**src/rtl/rst_seq_pkg.sv**
```systemverilog
// Shared types and sizing helpers for the reset sequencer.
package rst_seq_pkg;

  // Sequencer phases: hold all resets, release one by one, then idle released.
  typedef enum logic [1:0] {
    HOLD    = 2'd0,
    RELEASE = 2'd1,
    DONE    = 2'd2
  } rst_seq_state_t;

  // Counter width large enough to hold the longer of the two intervals.
  function automatic int cnt_width(input int hold_cycles, input int step_cycles);
    int longest;
    longest = (hold_cycles > step_cycles) ? hold_cycles : step_cycles;
    return $clog2(longest + 1);
  endfunction

  // Channel index width; a single channel still needs one bit.
  function automatic int idx_width(input int n_ch);
    return (n_ch <= 2) ? 1 : $clog2(n_ch);
  endfunction

endpackage

```
**src/rtl/rst_sync_hi.sv**
```systemverilog
// Reset synchroniser: asynchronous assertion, release synchronised to clk_i.
// sync_o goes high SYNC_STAGES edges after rst_i is sampled low.
module rst_sync_hi #(
  parameter int SYNC_STAGES = 2
) (
  input  logic clk_i,
  input  logic rst_i,
  output logic sync_o
);

  logic [SYNC_STAGES-1:0] sync_r;

  // Shift a constant one through the chain; rst_i clears every stage at once.
  always_ff @(posedge clk_i or posedge rst_i) begin
    if (rst_i) begin
      sync_r <= {SYNC_STAGES{1'b0}};
    end else begin
      sync_r <= {sync_r[SYNC_STAGES-2:0], 1'b1};
    end
  end

  assign sync_o = sync_r[SYNC_STAGES-1];

endmodule

```
**src/rtl/rst_seq.sv**
```systemverilog
// Reset sequencer: synchronises rst_i, holds all channel resets for
// HOLD_CYCLES, then releases the active-low channels in ascending order
// every STEP_CYCLES and flags completion. soft_rst_i replays the sequence.
module rst_seq
  import rst_seq_pkg::*;
#(
  parameter int SYNC_STAGES = 2,
  parameter int HOLD_CYCLES = 16,
  parameter int N_CH        = 4,
  parameter int STEP_CYCLES = 8
) (
  input  logic            clk_i,
  input  logic            rst_i,
  input  logic            soft_rst_i,
  output logic [N_CH-1:0] rst_n_o,
  output logic            done_o
);

  localparam int CNT_W = cnt_width(HOLD_CYCLES, STEP_CYCLES);
  localparam int IDX_W = idx_width(N_CH);

  localparam logic [CNT_W-1:0] HOLD_LAST = CNT_W'(HOLD_CYCLES - 1);
  localparam logic [CNT_W-1:0] STEP_LAST = CNT_W'(STEP_CYCLES - 1);
  localparam logic [IDX_W-1:0] IDX_LAST  = IDX_W'(N_CH - 1);
  localparam logic [N_CH-1:0]  CH0_MASK  = N_CH'(1'b1);

  rst_seq_state_t  state_r;
  logic [CNT_W-1:0] cnt_r;
  logic [IDX_W-1:0] idx_r;
  logic [IDX_W-1:0] idx_nx_s;
  logic [N_CH-1:0]  rst_n_r;
  logic             done_r;
  logic             sync_ok_s;

  rst_sync_hi #(
    .SYNC_STAGES(SYNC_STAGES)
  ) u_sync (
    .clk_i (clk_i),
    .rst_i (rst_i),
    .sync_o(sync_ok_s)
  );

  // Channel that the next step will release.
  assign idx_nx_s = idx_r + IDX_W'(1'b1);

  // Sequencer FSM with its counter and registered outputs. rst_i clears
  // asynchronously; soft_rst_i takes priority over normal sequencing and
  // keeps the hold count at zero for as long as it stays high.
  always_ff @(posedge clk_i or posedge rst_i) begin
    if (rst_i) begin
      state_r <= HOLD;
      cnt_r   <= {CNT_W{1'b0}};
      idx_r   <= {IDX_W{1'b0}};
      rst_n_r <= {N_CH{1'b0}};
      done_r  <= 1'b0;
    end else if (soft_rst_i) begin
      state_r <= HOLD;
      cnt_r   <= {CNT_W{1'b0}};
      idx_r   <= {IDX_W{1'b0}};
      rst_n_r <= {N_CH{1'b0}};
      done_r  <= 1'b0;
    end else begin
      case (state_r)
        HOLD: begin
          if (!sync_ok_s) begin
            cnt_r <= {CNT_W{1'b0}};
          end else if (cnt_r == HOLD_LAST) begin
            rst_n_r <= rst_n_r | CH0_MASK;
            cnt_r   <= {CNT_W{1'b0}};
            idx_r   <= {IDX_W{1'b0}};
            state_r <= (N_CH == 1) ? DONE : RELEASE;
          end else begin
            cnt_r <= cnt_r + CNT_W'(1'b1);
          end
        end
        RELEASE: begin
          if (cnt_r == STEP_LAST) begin
            rst_n_r <= rst_n_r | (CH0_MASK << idx_nx_s);
            idx_r   <= idx_nx_s;
            cnt_r   <= {CNT_W{1'b0}};
            if (idx_nx_s == IDX_LAST) begin
              state_r <= DONE;
            end else begin
              state_r <= RELEASE;
            end
          end else begin
            cnt_r <= cnt_r + CNT_W'(1'b1);
          end
        end
        DONE: begin
          done_r <= 1'b1;
        end
        default: begin
          // Unreachable encoding: restart the whole sequence safely.
          state_r <= HOLD;
          cnt_r   <= {CNT_W{1'b0}};
          idx_r   <= {IDX_W{1'b0}};
          rst_n_r <= {N_CH{1'b0}};
          done_r  <= 1'b0;
        end
      endcase
    end
  end

  assign rst_n_o = rst_n_r;
  assign done_o  = done_r;

endmodule

```
**config.mk**
```make
export PLATFORM = asap7
export DESIGN_NAME = rst_seq
export DESIGN_NICKNAME = d
export VERILOG_FILES = /design/src/rtl/rst_seq_pkg.sv /design/src/rtl/rst_sync_hi.sv /design/src/rtl/rst_seq.sv
export SDC_FILE = /design/constraint.sdc
export NUM_CORES = 1
export LEC_CHECK = 0
export ABC_AREA = 1
export BUFFER_PORTS_ARGS = -buffer_cell BUFx2_ASAP7_75t_R
export CAP_MARGIN = 25
export CORE_MARGIN = 1
export CORE_UTILIZATION = 42
export CORNER = TC
export DETAILED_ROUTE_END_ITERATION = 8
export GPL_TIMING_DRIVEN = 1
export PLACE_DENSITY_LB_ADDON = 0.05
export SLEW_MARGIN = 15
export SYNTH_ARGS = -nofsm -noshare
export SYNTH_HDL_FRONTEND = slang
export SYNTH_HIERARCHICAL = 1
export SYNTH_MINIMUM_KEEP_SIZE = 0
export SYNTH_SLANG_ARGS = --single-unit
```
**constraint.sdc**
```tcl
# times in ps, capacitances in fF
create_clock -name clk_i -period 290 [get_ports clk_i]
set_input_delay 58 -clock clk_i [delete_from_list [all_inputs] [get_ports clk_i]]
set_output_delay 58 -clock clk_i [all_outputs]
set_load 10 [all_outputs]
```
==> metrics.md, run 1 <==
| Metric | Value |
|---|---|
| WP data required | `318 ps` |
| Worst Path Max Fanout | `7` |
| Number of vias per cell | `5.46` |
| Num ports | `8` |
| FP Rows | `21` |
| Total GRT Usage | `0.0509` |
| Final hold viol count | `0` |
| Max Fclk | `4.15 GHz` |
| Inserted Diodes | `0` |
| Vias | `989` |
| H-tree level count | `1` |
| Synthesized cell area | `15.1 um2` |
| Max VDD drop | `0.00168 V` |
| TritonRoute pass-1 iters | `2` |
| Final setup vio count | `0` |
| Number of port buffers | `7` |
| Clock skew | `3.75 ps` |
| Pint | `0.0000963 W` |
| Post-route antenna net violation count | `0` |
| Later-pin clock latency in the skew report | `44 ps` |
| Power density over the cells | `9850 mW/mm2` |
| M2 wire length | `105 um` |
| Tcrit/Tclk final | `0.830` |
| Reg2reg start | `state_r[0]` |
| WL M4 | `15 um` |
| Hold WC Path Type | `primary input to async pin` |
| RSZ-0062 raised after global routing | `no` |
| Slew HR | `0.613` |
| Final GP Congestion | `0.462` |
| Max-slew violation count | `0` |
| Psw | `0.0000787 W` |
| TritonCTS clock tree | `built` |
| Most frequent cells in the layout | `18 x INVx1, 17 x TIEHIx1, 16 x DFFASRHQNx1` |
| Worst-margin pin slew | `124 ps` |
| Clock Path Buffers | `2` |
| GRT overflow | `0` |
| Core Area | `33.7 um2` |
| CTS Buf Count | `3` |
| Setup Buffers After CTS | `0` |
| Final core occ | `0.528` |
| Clock power frac | `0.246` |
| Root buf cell | `BUFx2` |
| Critical path arrival | `269 ps` |
| Sum Neg Setup Slack | `0 ps` |
| Top cell by count, worst path | `OAI21x1` |
| Most common cell after layout, fill and taps aside | `INVx1` |
| Mapped Cells | `114` |
| Clock transition at path regs | `29 ps` |
| Die footprint | `63.9 um2` |
| CP endpoint kind | `flip-flop` |
| Seq pwr share | `0.353` |
| CP Class | `flip-flop to flip-flop` |
| Syn Area/Cell | `0.132 um2` |
| Placed insts | `177` |
| CP max stage cell | `DFFASRHQNx1` |
| CP Cell Sequence | `NOR3x2 > OAI21x1 > NAND2x2 > NAND2x1 > OAI21x1` |
| Crit path from | `state_r[0]` |
| Routed WL | `243 um` |
| Initial Utilization | `0.448` |
| Die width | `7.99 um` |
| DRC errors left | `0` |
| Routed WL per cell | `1.34 um` |
| Syn-to-layout area delta | `17.9%` |
| Post-cts resize count | `0` |
| Post-synthesis sequential element count | `16` |
| Seq/Total Area, Yosys | `0.402` |
| Tot Pwr | `0.000175 W` |
| Status | `complete, no violations` |
| Part of the power in combinational logic | `0.401` |
| Leakage power | `11.2 nW` |
| M3 WL | `116 um` |
| Post-route minimum period | `241 ps` |
| Die Y | `7.99 um` |
| Post-synth cell types | `21` |
| CP peak stage delay | `95 ps` |
| Post-DP HPWL | `194 um` |
| First-pass GRT wire length | `417 um` |
| 1st-iter DRT viols | `21` |
| CTS Hold Bufs | `0` |
| Yosys warns | `33` |
| Clock sink total | `16` |
| Type of origin of the critical path | `flip-flop` |
| Vias in the first global route | `920` |
| Largest net degree at the start of global routing | `15` |
| Area after DPL | `17.4 um2` |
| Sw frac | `0.450` |
| Final non-filler cell total | `181` |
| Nets | `143` |
| Share of post-route cells with drive strength above 1 | `0.194` |
| Post-route cell area | `17.8 um2` |
| Max-cap violations | `0` |
==> flip-flops by register name, indices dropped and copies added (netlist names) <==
register and cells:
state_r 2, cnt_r 5, idx_r 2, rst_n_o 4, done_o 1, u_sync/sync_r 2
==> layer usage <==
metal | share of wire | track usage
M2 | 0.43 | 0.123
M3 | 0.48 | 0.0945
M4 | 0.062 | 0.0139
M5 | 0.025 | 0.0186
M6 | 0 | 0
M7 | 0 | 0
==> Yosys cell counts <==
library cell | instances | area [um2]
AND3x1 | 4 | 0.350
NAND2x1 | 14 | 1.22
TIEHIx1 | 2 | 0.0875
NOR2x2 | 1 | 0.146
INVx1 | 18 | 0.787
NAND3x1 | 5 | 0.802
AOI21x1 | 6 | 0.700
AND3x2 | 1 | 0.102
NOR2x1 | 8 | 0.700
NOR3x2 | 1 | 0.292
OAI21x1 | 10 | 1.17
AND2x2 | 2 | 0.175
AO21x1 | 11 | 0.962
INVx2 | 2 | 0.117
DFFASRHQNx1 | 16 | 6.07
INVx3 | 4 | 0.292
NAND2x2 | 3 | 0.437
BUFx3 | 1 | 0.0875
OAI22x1 | 2 | 0.292
OA21x2 | 2 | 0.204
OR3x1 | 1 | 0.0875
==> cell type report <==
class | count | area, um2
Multi-Input combinational cell | 71 | 7.64
Tap cell | 42 | 1.22
Timing Repair Buffer | 7 | 0.510
Sequential cell | 16 | 6.07
Fill cell | 200 | 15.9
Inverter | 24 | 1.20
Tie cell | 17 | 0.744
Clock buffer | 4 | 0.394
==> critical path: cells and delay by family (launching register included) <==
| family | cells | cell delay [ps] |
|---|---|---|
| flops | 1 | 95 |
| compound gates | 2 | 44 |
| simple gates | 3 | 84 |
==> power groups by stage <==
stage                     logic (W)  registers [W]  clock network (W)
after detailed placement  0.0000704      0.0000635                  0
after floorplan           0.0000649      0.0000601                  0
after global placement    0.0000703      0.0000633                  0
after global routing      0.0000736      0.0000623          0.0000467
final                     0.0000702      0.0000618          0.0000430
after CTS                 0.0000706      0.0000619          0.0000450
==> worst paths after layout <==
check	to	slack [ps]	cells after the start
setup / recovery	rst_n_o[1]	49	5
hold / removal	u_sync/sync_r[0]	8	2
setup reg to reg	rst_n_o[1]	49	5
hold reg to reg	u_sync/sync_r[1]	51	1
max in group asynchronous	idx_r[0]	220	2
min in group clk_i	cnt_r[1]	47	3
==> metrics by stage <==
step / hold slack, ps / setup WS (ps)
6_report: 8.27 / 49.3
5_1_grt: 5.33 / 36.0
3_5_place_dp: 53.1 / 42.9
3_3_place_gp: 52.4 / 45.2
2_1_floorplan: 39.8 / 64.8
4_1_cts: 6.29 / 46.6
==> kinds of logic (layout without fill, tap and decap cells) <==
group                  after synthesis  count (layout)  synth area share
AO/OA/AOI/OAI                       31              31             0.221
buffers and inverters               25              35            0.0851
flip-flops                          16              16             0.402
other                                2              17           0.00580
AND/OR/NAND/NOR                     40              40             0.286
Power figures use the tool's default switching activity.
==> run 2, diff against run 1 <==
==> constraint.sdc (replaced) <==
# times in ps, capacitances in fF
create_clock -name clk_i -period 220 [get_ports clk_i]
set_input_delay 44 -clock clk_i [delete_from_list [all_inputs] [get_ports clk_i]]
set_output_delay 44 -clock clk_i [all_outputs]
set_load 10 [all_outputs]
==> run 2 against run 1 <==
Against the previous run:
- setup slack worse by 52 ps
- critical endpoint is now rst_n_o[2]
- die area stayed put
- final cell count is 13% higher
- the run now ends with negative setup slack unresolved
- utilization is 6.3 points higher
- critical path type unchanged
==> metrics.md, run 2 (synthesized netlist as in run 1, its figures left out) <==
| Metric | Value |
|---|---|
| Status | `finished, violations left` |
| Failing checks | `negative setup slack` |
| Worst Path Max Fanout | `6 (-1)` |
| Post-route minimum period | `223 ps (-18.2 ps)` |
| Sum Neg Setup Slack | `-9.91 ps (-9.91 ps)` |
| Initial Utilization | `0.448 (unchanged)` |
| Largest net degree at the start of global routing | `15 (unchanged)` |
| RSZ-0062 raised after global routing | `yes` |
| Vias | `1075 (+8.7%)` |
| Max Fclk | `4.49 GHz (+8.2%)` |
| Post-place setup slack | `-4.88 ps (-47.7 ps)` |
| CP endpoint kind | `flip-flop` |
| Setup ws final | `-2.55 ps (-51.8 ps)` |
| Number of vias per cell | `5.27 (-3.6%)` |
| Clock skew | `3.21 ps (-0.540 ps)` |
| FP Rows | `21 (unchanged)` |
| Inserted Diodes | `0 (unchanged)` |
| Most frequent cells in the layout | `20 x BUFx3, 17 x INVx1, 17 x TIEHIx1` |
| Number of port buffers | `7 (unchanged)` |
| WP data required | `246 ps (-72 ps)` |
| Share of post-route cells with drive strength above 1 | `0.315 (+0.121)` |
| Vias in the first global route | `1024 (+11%)` |
| Die Y | `7.99 um (unchanged)` |
| CP Cell Sequence | `NOR2x2 > NAND2x2 > OAI21x1 > NAND2x2 > NAND2x1 > OAI21x1` |
| Post-route antenna net violation count | `0 (unchanged)` |
| Post-DP HPWL | `215 um (+11%)` |
| DRC errors left | `0 (unchanged)` |
| Final hold viol count | `0 (unchanged)` |
| Reg2reg path depth | `6 (+1)` |
| Final non-filler cell total | `204 (+13%)` |
| Power density over the cells | `12600 mW/mm2 (+28%)` |
| Placed insts | `195 (+10%)` |
| First-pass GRT wire length | `447 um (+7.2%)` |
| Later-pin clock latency in the skew report | `44 ps (about the same)` |
| RR Endpoint | `rst_n_o[2]` |
| Clock Path Buffers | `2 (unchanged)` |
| 1st-iter DRT viols | `11 (-48%)` |
| Leakage power | `15.0 nW (+34%)` |
| CP peak stage delay | `71 ps (-23 ps)` |
| Largest register by flop count | `cnt_r` |
| Hold WC Path Type | `primary input to async pin` |
| Tcrit/Tclk final | `1.01 (+0.182)` |
| Max-cap violations | `0 (unchanged)` |
| Nets | `166 (+16%)` |
| Slew HR | `0.619 (+0.00552)` |
| Hold slack | `11.8 ps (+3.51 ps)` |
| Routed WL per cell | `1.29 um (-4.0%)` |
| Max-slew violation count | `0 (unchanged)` |
| Tot Pwr | `0.000251 W (+43%)` |
| Largest register FFs | `5 (unchanged)` |
| Reg2reg start | `cnt_r[0]` |
| Max VDD drop | `0.00274 V (+63%)` |
| H-tree level count | `1 (unchanged)` |
| GRT overflow | `0 (unchanged)` |
| Final GP Congestion | `0.476 (+2.9%)` |
| Type of origin of the critical path | `flip-flop` |
| Critical path arrival | `248 ps (-21 ps)` |
| TritonRoute pass-1 iters | `2 (unchanged)` |
| CP max stage cell | `DFFASRHQNx1` |
| Crit path from | `cnt_r[0]` |
| Clock sink total | `16 (unchanged)` |
| Root buf cell | `BUFx2` |
| Die footprint | `63.9 um2 (unchanged)` |
| Routed WL | `263 um (+8.2%)` |
| CTS Buf Count | `3 (unchanged)` |
| TritonCTS clock tree | `built` |
| Total GRT Usage | `0.0539 (+0.00302)` |
| Clock transition at path regs | `30 ps (about the same)` |
| Num ports | `8 (unchanged)` |
| Core Area | `33.7 um2 (unchanged)` |
| Worst-margin pin slew | `122 ps (-1.76 ps)` |
| Worst reg-to-reg setup slack | `-3 ps (-52 ps)` |
| CP Class | `flip-flop to flip-flop` |
| Syn-to-layout area delta | `32.0%` |
| Most common cell after layout, fill and taps aside | `BUFx3` |
| Final setup vio count | `6 (+6)` |
| Die width | `7.99 um (unchanged)` |
run 2: worst max path at each step:
stage / endpoint / slack (ps)
final: rst_n_o[2] / -3
after CTS: rst_n_o[2] / -4
after global routing: idx_r[1] / -12
after floorplan: rst_n_o[3] / -5
after detailed placement: rst_n_o[2] / -5
after global placement: rst_n_o[3] / -0.7
run 2: cell type report:
class                   instances  area, um2
multi-input cells              71       7.64
inverters                      24       1.21
flip-flops and latches         16       6.07
fillers                       192       13.8
well taps                      42       1.22
tie cells                      17      0.744
clock buffers                   4      0.394
repair buffers                 30       2.62
run 2: critical path, delay by kind of cell (launching register included):
kind,cells,cell delay (ps)
DFF,1,71
AOI/OAI and AO/OA,2,34
and+or+nand+nor,4,96
run 2: per-stage QoR:
step                      utilization  area [um2]
after floorplan                     -        15.7
after global placement          0.565        19.0
after detailed placement        0.565        19.0
after CTS                       0.584        19.7
after global routing            0.591        19.9
final                           0.591        19.9
run 2: report_power, final:
| group | switching (W) | leakage, nW | total [W] | internal, W |
|---|---|---|---|---|
| Sequential | 0.00000642 | 2.45 | 0.0000772 | 0.0000708 |
| Combinational | 0.0000738 | 12.1 | 0.000116 | 0.0000425 |
| Clock | 0.0000279 | 0.443 | 0.0000571 | 0.0000293 |
run 2: repair_timing:
item / CTS / global route
pin swaps: 3 / 5
endpoints found under the setup margin: 7 / 9
setup buffers: 2 / 2
gates resized for setup: 0 / 1
endpoints found under the hold margin: 2 / 0
hold buffers: 1 / 0
run 2: layer usage:
metal  vias to the layer above  global-route usage  part of all wire  wire (um)
M7                           -                   0                 0          0
M6                           0                   0                 0          0
M5                           0              0.0146             0.015          4
M4                           7              0.0127             0.049         13
M3                          34               0.106              0.47        124
M2                         597               0.130              0.46        120
M1                         437                   -                 -          -
==> run 3, diff against run 2 <==
--- a/config.mk
+++ b/config.mk
@@ -14,9 +14,8 @@
 export DETAILED_ROUTE_END_ITERATION = 8
 export GPL_TIMING_DRIVEN = 1
 export PLACE_DENSITY_LB_ADDON = 0.05
+export SETUP_SLACK_MARGIN = 10.0
 export SLEW_MARGIN = 15
 export SYNTH_ARGS = -nofsm -noshare
 export SYNTH_HDL_FRONTEND = slang
-export SYNTH_HIERARCHICAL = 1
-export SYNTH_MINIMUM_KEEP_SIZE = 0
 export SYNTH_SLANG_ARGS = --single-unit
==> run 3 against run 2 <==
Against the previous run:
- the flow still finishes with violations (negative setup slack)
- first-iteration DRC count up 18%
- clock power up 2%
- non-clock buffer count up 2
- setup slack about the same
- fmax about the same
- worst hold slack better by 13 ps
- utilization up 1.7 points
- sequential power up 2%
==> metrics.md, run 3 <==
| Metric | Value |
|---|---|
| RSZ-0062 raised after global routing | `yes` |
| Largest register by flop count | `cnt_r` |
| Mapped Cells | `110 (-3.5%)` |
| Num ports | `8 (unchanged)` |
| Top cells by count, synth | `18 x INVx1, 16 x DFFASRHQNx1, 12 x NAND2x1, 12 x OAI21x1, 8 x NOR2x1` |
| Nets | `165 (-0.60%)` |
| CP Class | `flip-flop to flip-flop` |
| Placed insts | `193 (-1.0%)` |
| Post-route minimum period | `223 ps (-0.0212 ps)` |
| Simple-gate area share of the yosys netlist | `0.296 (+0.00989)` |
| Syn Area/Cell | `0.138 um2 (+4.2%)` |
| CP peak stage delay | `75 ps (+3 ps)` |
| Clock power frac | `0.229 (about the same)` |
| CTS Hold Bufs | `0 (-1)` |
| FP Rows | `21 (unchanged)` |
| Seq/Total Area, Yosys | `0.400 (-0.00232)` |
| Clock transition at path regs | `30 ps (about the same)` |
| Top cell by count, worst path | `OAI21x1` |
| Clock sink total | `16 (unchanged)` |
| Reg2reg path depth | `6 (unchanged)` |
| M3 WL | `121 um (-2.4%)` |
| CP max stage cell | `DFFASRHQNx1` |
| Inserted Diodes | `0 (unchanged)` |
| Die footprint | `64.1 um2 (+0.43%)` |
| RR Endpoint | `state_r[1]` |
| Pint | `0.000145 W (+1.5%)` |
| Type of origin of the critical path | `flip-flop` |
| Max VDD drop | `0.00266 V (-2.8%)` |
| Clock Path Buffers | `2 (unchanged)` |
| Tcrit/Tclk final | `1.01 (about the same)` |
| Largest net degree at the start of global routing | `17 (+2)` |
| Worst-margin pin slew | `134 ps (+11.9 ps)` |
| Routed WL | `255 um (-3.0%)` |
| # fillers | `186 (-3.1%)` |
| Total GRT Usage | `0.0536 (-0.000269)` |
| Seq pwr share | `0.308 (about the same)` |
| WL M4 | `14 um (+7.7%)` |
| Sw frac | `0.432 (+0.000970)` |
| Number of vias per cell | `5.24 (-0.54%)` |
| CTS Buf Count | `3 (unchanged)` |
| Initial Utilization | `0.450 (+0.00258)` |
| Max Fclk | `4.49 GHz (about the same)` |
| Root buf cell | `BUFx2` |
| Synth async-reset ratio | `1.00 (unchanged)` |
| Worst Path Max Fanout | `5 (-1)` |
| Largest family of logic cells by synthesized area | `simple AND/OR/NAND/NOR gates` |
| Syn-to-layout area delta | `35.0%` |
| WP data required | `247 ps (about the same)` |
| H-tree level count | `1 (unchanged)` |
| TritonRoute pass-1 iters | `2 (unchanged)` |
| Main flop type after synthesis | `DFFASRHQNx1` |
| Final hold viol count | `0 (unchanged)` |
| Compound-gate portion of the synthesized area | `0.213 (-0.00704)` |
| Share of post-route cells with drive strength above 1 | `0.354 (+0.0392)` |
| Count leader, synth | `INVx1` |
| M2 wire length | `113 um (-5.8%)` |
| Crit-path leading delay family | `flip-flops` |
| Worst setup path endpoint | `state_r[1]` |
| Critical path depth | `6 (unchanged)` |
| Reg2reg start | `cnt_r[0]` |
| Status | `finished, violations left` |
| Hold slack | `25.1 ps (+13.3 ps)` |
| TritonCTS clock tree | `built` |
| 1st-iter DRT viols | `13 (+2)` |
| Number of port buffers | `7 (unchanged)` |
| Tot Pwr | `0.000255 W (+1.7%)` |
| Die width | `8.01 um (+0.21%)` |
| CP endpoint kind | `flip-flop` |
| Worst reg-to-reg setup slack | `-3 ps (about the same)` |
| Yosys warns | `1 (-97%)` |
| Largest register FFs | `5 (unchanged)` |
| Post-synthesis sequential element count | `16 (unchanged)` |
| Core Area | `33.7 um2 (unchanged)` |
| Part of the power in combinational logic | `0.463 (about the same)` |
| GRT overflow | `0 (unchanged)` |
| Crit path from | `cnt_r[0]` |
| Setup ws final | `-2.53 ps (+0.0212 ps)` |
| CP Cell Sequence | `NOR2x2 > BUFx3 > NAND3x1 > OAI21x1 > NAND2x1 > OAI21x1` |
| Max-cap violations | `0 (unchanged)` |
| Final GP Congestion | `0.480 (+0.99%)` |
| Xor-xnor portion of the synthesized cell area | `0.0106 (+0.0106)` |
| Routed WL per cell | `1.26 um (-2.6%)` |
| DRC errors left | `0 (unchanged)` |
| Most frequent cells in the layout | `24 x BUFx3, 17 x INVx1, 17 x TIEHIx1` |
| Max-slew violation count | `0 (unchanged)` |
| Adder-cell share of the synthesized area | `0 (unchanged)` |
| Vias | `1064 (-1.0%)` |
| Most common cell after layout, fill and taps aside | `BUFx3` |
| Die Y | `8.01 um (+0.21%)` |
| Post-synth top area share | `0.400 (-0.00232)` |
| Hold WC Path Type | `primary input to async pin` |
| Later-pin clock latency in the skew report | `45 ps (+2 ps)` |
| Critical path arrival | `250 ps (about the same)` |
| Slew HR | `0.582 (-0.0371)` |
| Psw | `0.000110 W (+1.9%)` |
| Post-route antenna net violation count | `0 (unchanged)` |
| Largest cells by area after synthesis | `DFFASRHQNx1 40%, OAI21x1 9.2%, NAND2x1 6.9%, NAND2x2 5.8%, NAND3x1 5.3%` |
| Failing checks | `negative setup slack` |
| Cell accounting for the most synthesized area | `DFFASRHQNx1` |
| Leakage power | `16.6 nW (+11%)` |
| Post-DP HPWL | `203 um (-5.6%)` |
| Final setup vio count | `2 (-4)` |
| Vias in the first global route | `1042 (+1.8%)` |
| Clock skew | `3.12 ps (-0.0903 ps)` |
| Synthesized cell area | `15.2 um2 (+0.58%)` |
| Power density over the cells | `12500 mW/mm2 (-1.1%)` |
| Final non-filler cell total | `203 (-0.49%)` |
| Bufs and invs on worst path | `1 (+1)` |
| First-pass GRT wire length | `448 um (+0.22%)` |
| Post-synth cell types | `21 (unchanged)` |
==> run 3: changes by cell type after synthesis, sizes merged <==
cell / before / now
AND2: 2 / 4
INV: 24 / 22
AO21: 11 / 7
OAI22: 2 / 3
AOI21: 6 / 5
NAND2: 17 / 18
TIEHI: 2 / 1
OAI21: 10 / 12
AND3: 5 / 2
XOR2: 0 / 1
==> run 3: timing repair <==
action	4_1_cts	5_1_grt
endpoints found under the hold margin	0	0
pin swaps	8	3
setup buffers	4	2
setup endpoints to repair	13	12
gates resized for setup	4	7
==> run 3: how the worst min path moves through the flow <==
stage	cells after the start	from	slack [ps]	endpoint
after floorplan	1	u_sync.sync_r[0]	47	u_sync.sync_r[1]
after global placement	1	u_sync.sync_r[0]	48	u_sync.sync_r[1]
after detailed placement	1	u_sync.sync_r[0]	48	u_sync.sync_r[1]
after CTS	2	rst_i	26	u_sync.sync_r[0]
after global routing	2	rst_i	28	done_o
final	2	rst_i	25	cnt_r[1]
==> run 3: layout make-up <==
type / instances / area (um2) / area share
tap: 42 / 1.22 / 0.0598
clock buffer: 4 / 0.394 / 0.0192
sequential: 16 / 6.07 / 0.296
multi-input combinational: 70 / 7.99 / 0.390
tie: 17 / 0.744 / 0.0363
timing repair buffer: 32 / 2.99 / 0.146
inverter: 22 / 1.06 / 0.0520
==> run 3: kinds of logic (layout without fill, tap and decap cells) <==
logic type | Yosys count | in the layout
AOI/OAI and AO/OA | 29 | 29
DFF | 16 | 16
buffers and inverters | 23 | 58
and+or+nand+nor | 40 | 40
xor gates and xnor gates | 1 | 1
other | 1 | 17
==> run 3: power groups by stage <==
| stage | Combinational, W | Sequential (W) | Clock [W] |
|---|---|---|---|
| floorplan | 0.0000881 | 0.0000800 | 0 |
| global placement | 0.000105 | 0.0000826 | 0 |
| detailed placement | 0.000105 | 0.0000828 | 0 |
| CTS | 0.000115 | 0.0000785 | 0.0000585 |
| global route | 0.000123 | 0.0000793 | 0.0000606 |
| finish | 0.000118 | 0.0000786 | 0.0000583 |
==> run 3: metrics by stage <==
step	setup TNS (ps)	setup WS (ps)	utilization	instance area, um2
after global routing	-50.1	-9.51	0.608	20.5
final	-2.86	-2.53	0.608	20.5
after detailed placement	-56.7	-10.2	0.570	19.2
after floorplan	-24.9	-7.90	-	15.9
after CTS	-6.17	-3.02	0.595	20.0
after global placement	-45.2	-9.14	0.570	19.2
==> run 3: layer usage <==
layer / part of all wire / GRT usage / vias to the layer above
M4: 0.055 / 0.0170 / 8
M3: 0.47 / 0.101 / 33
M7: 0 / 0 / -
M2: 0.44 / 0.126 / 593
M6: 0 / 0 / 0
M5: 0.024 / 0.0191 / 0
M1: - / - / 430
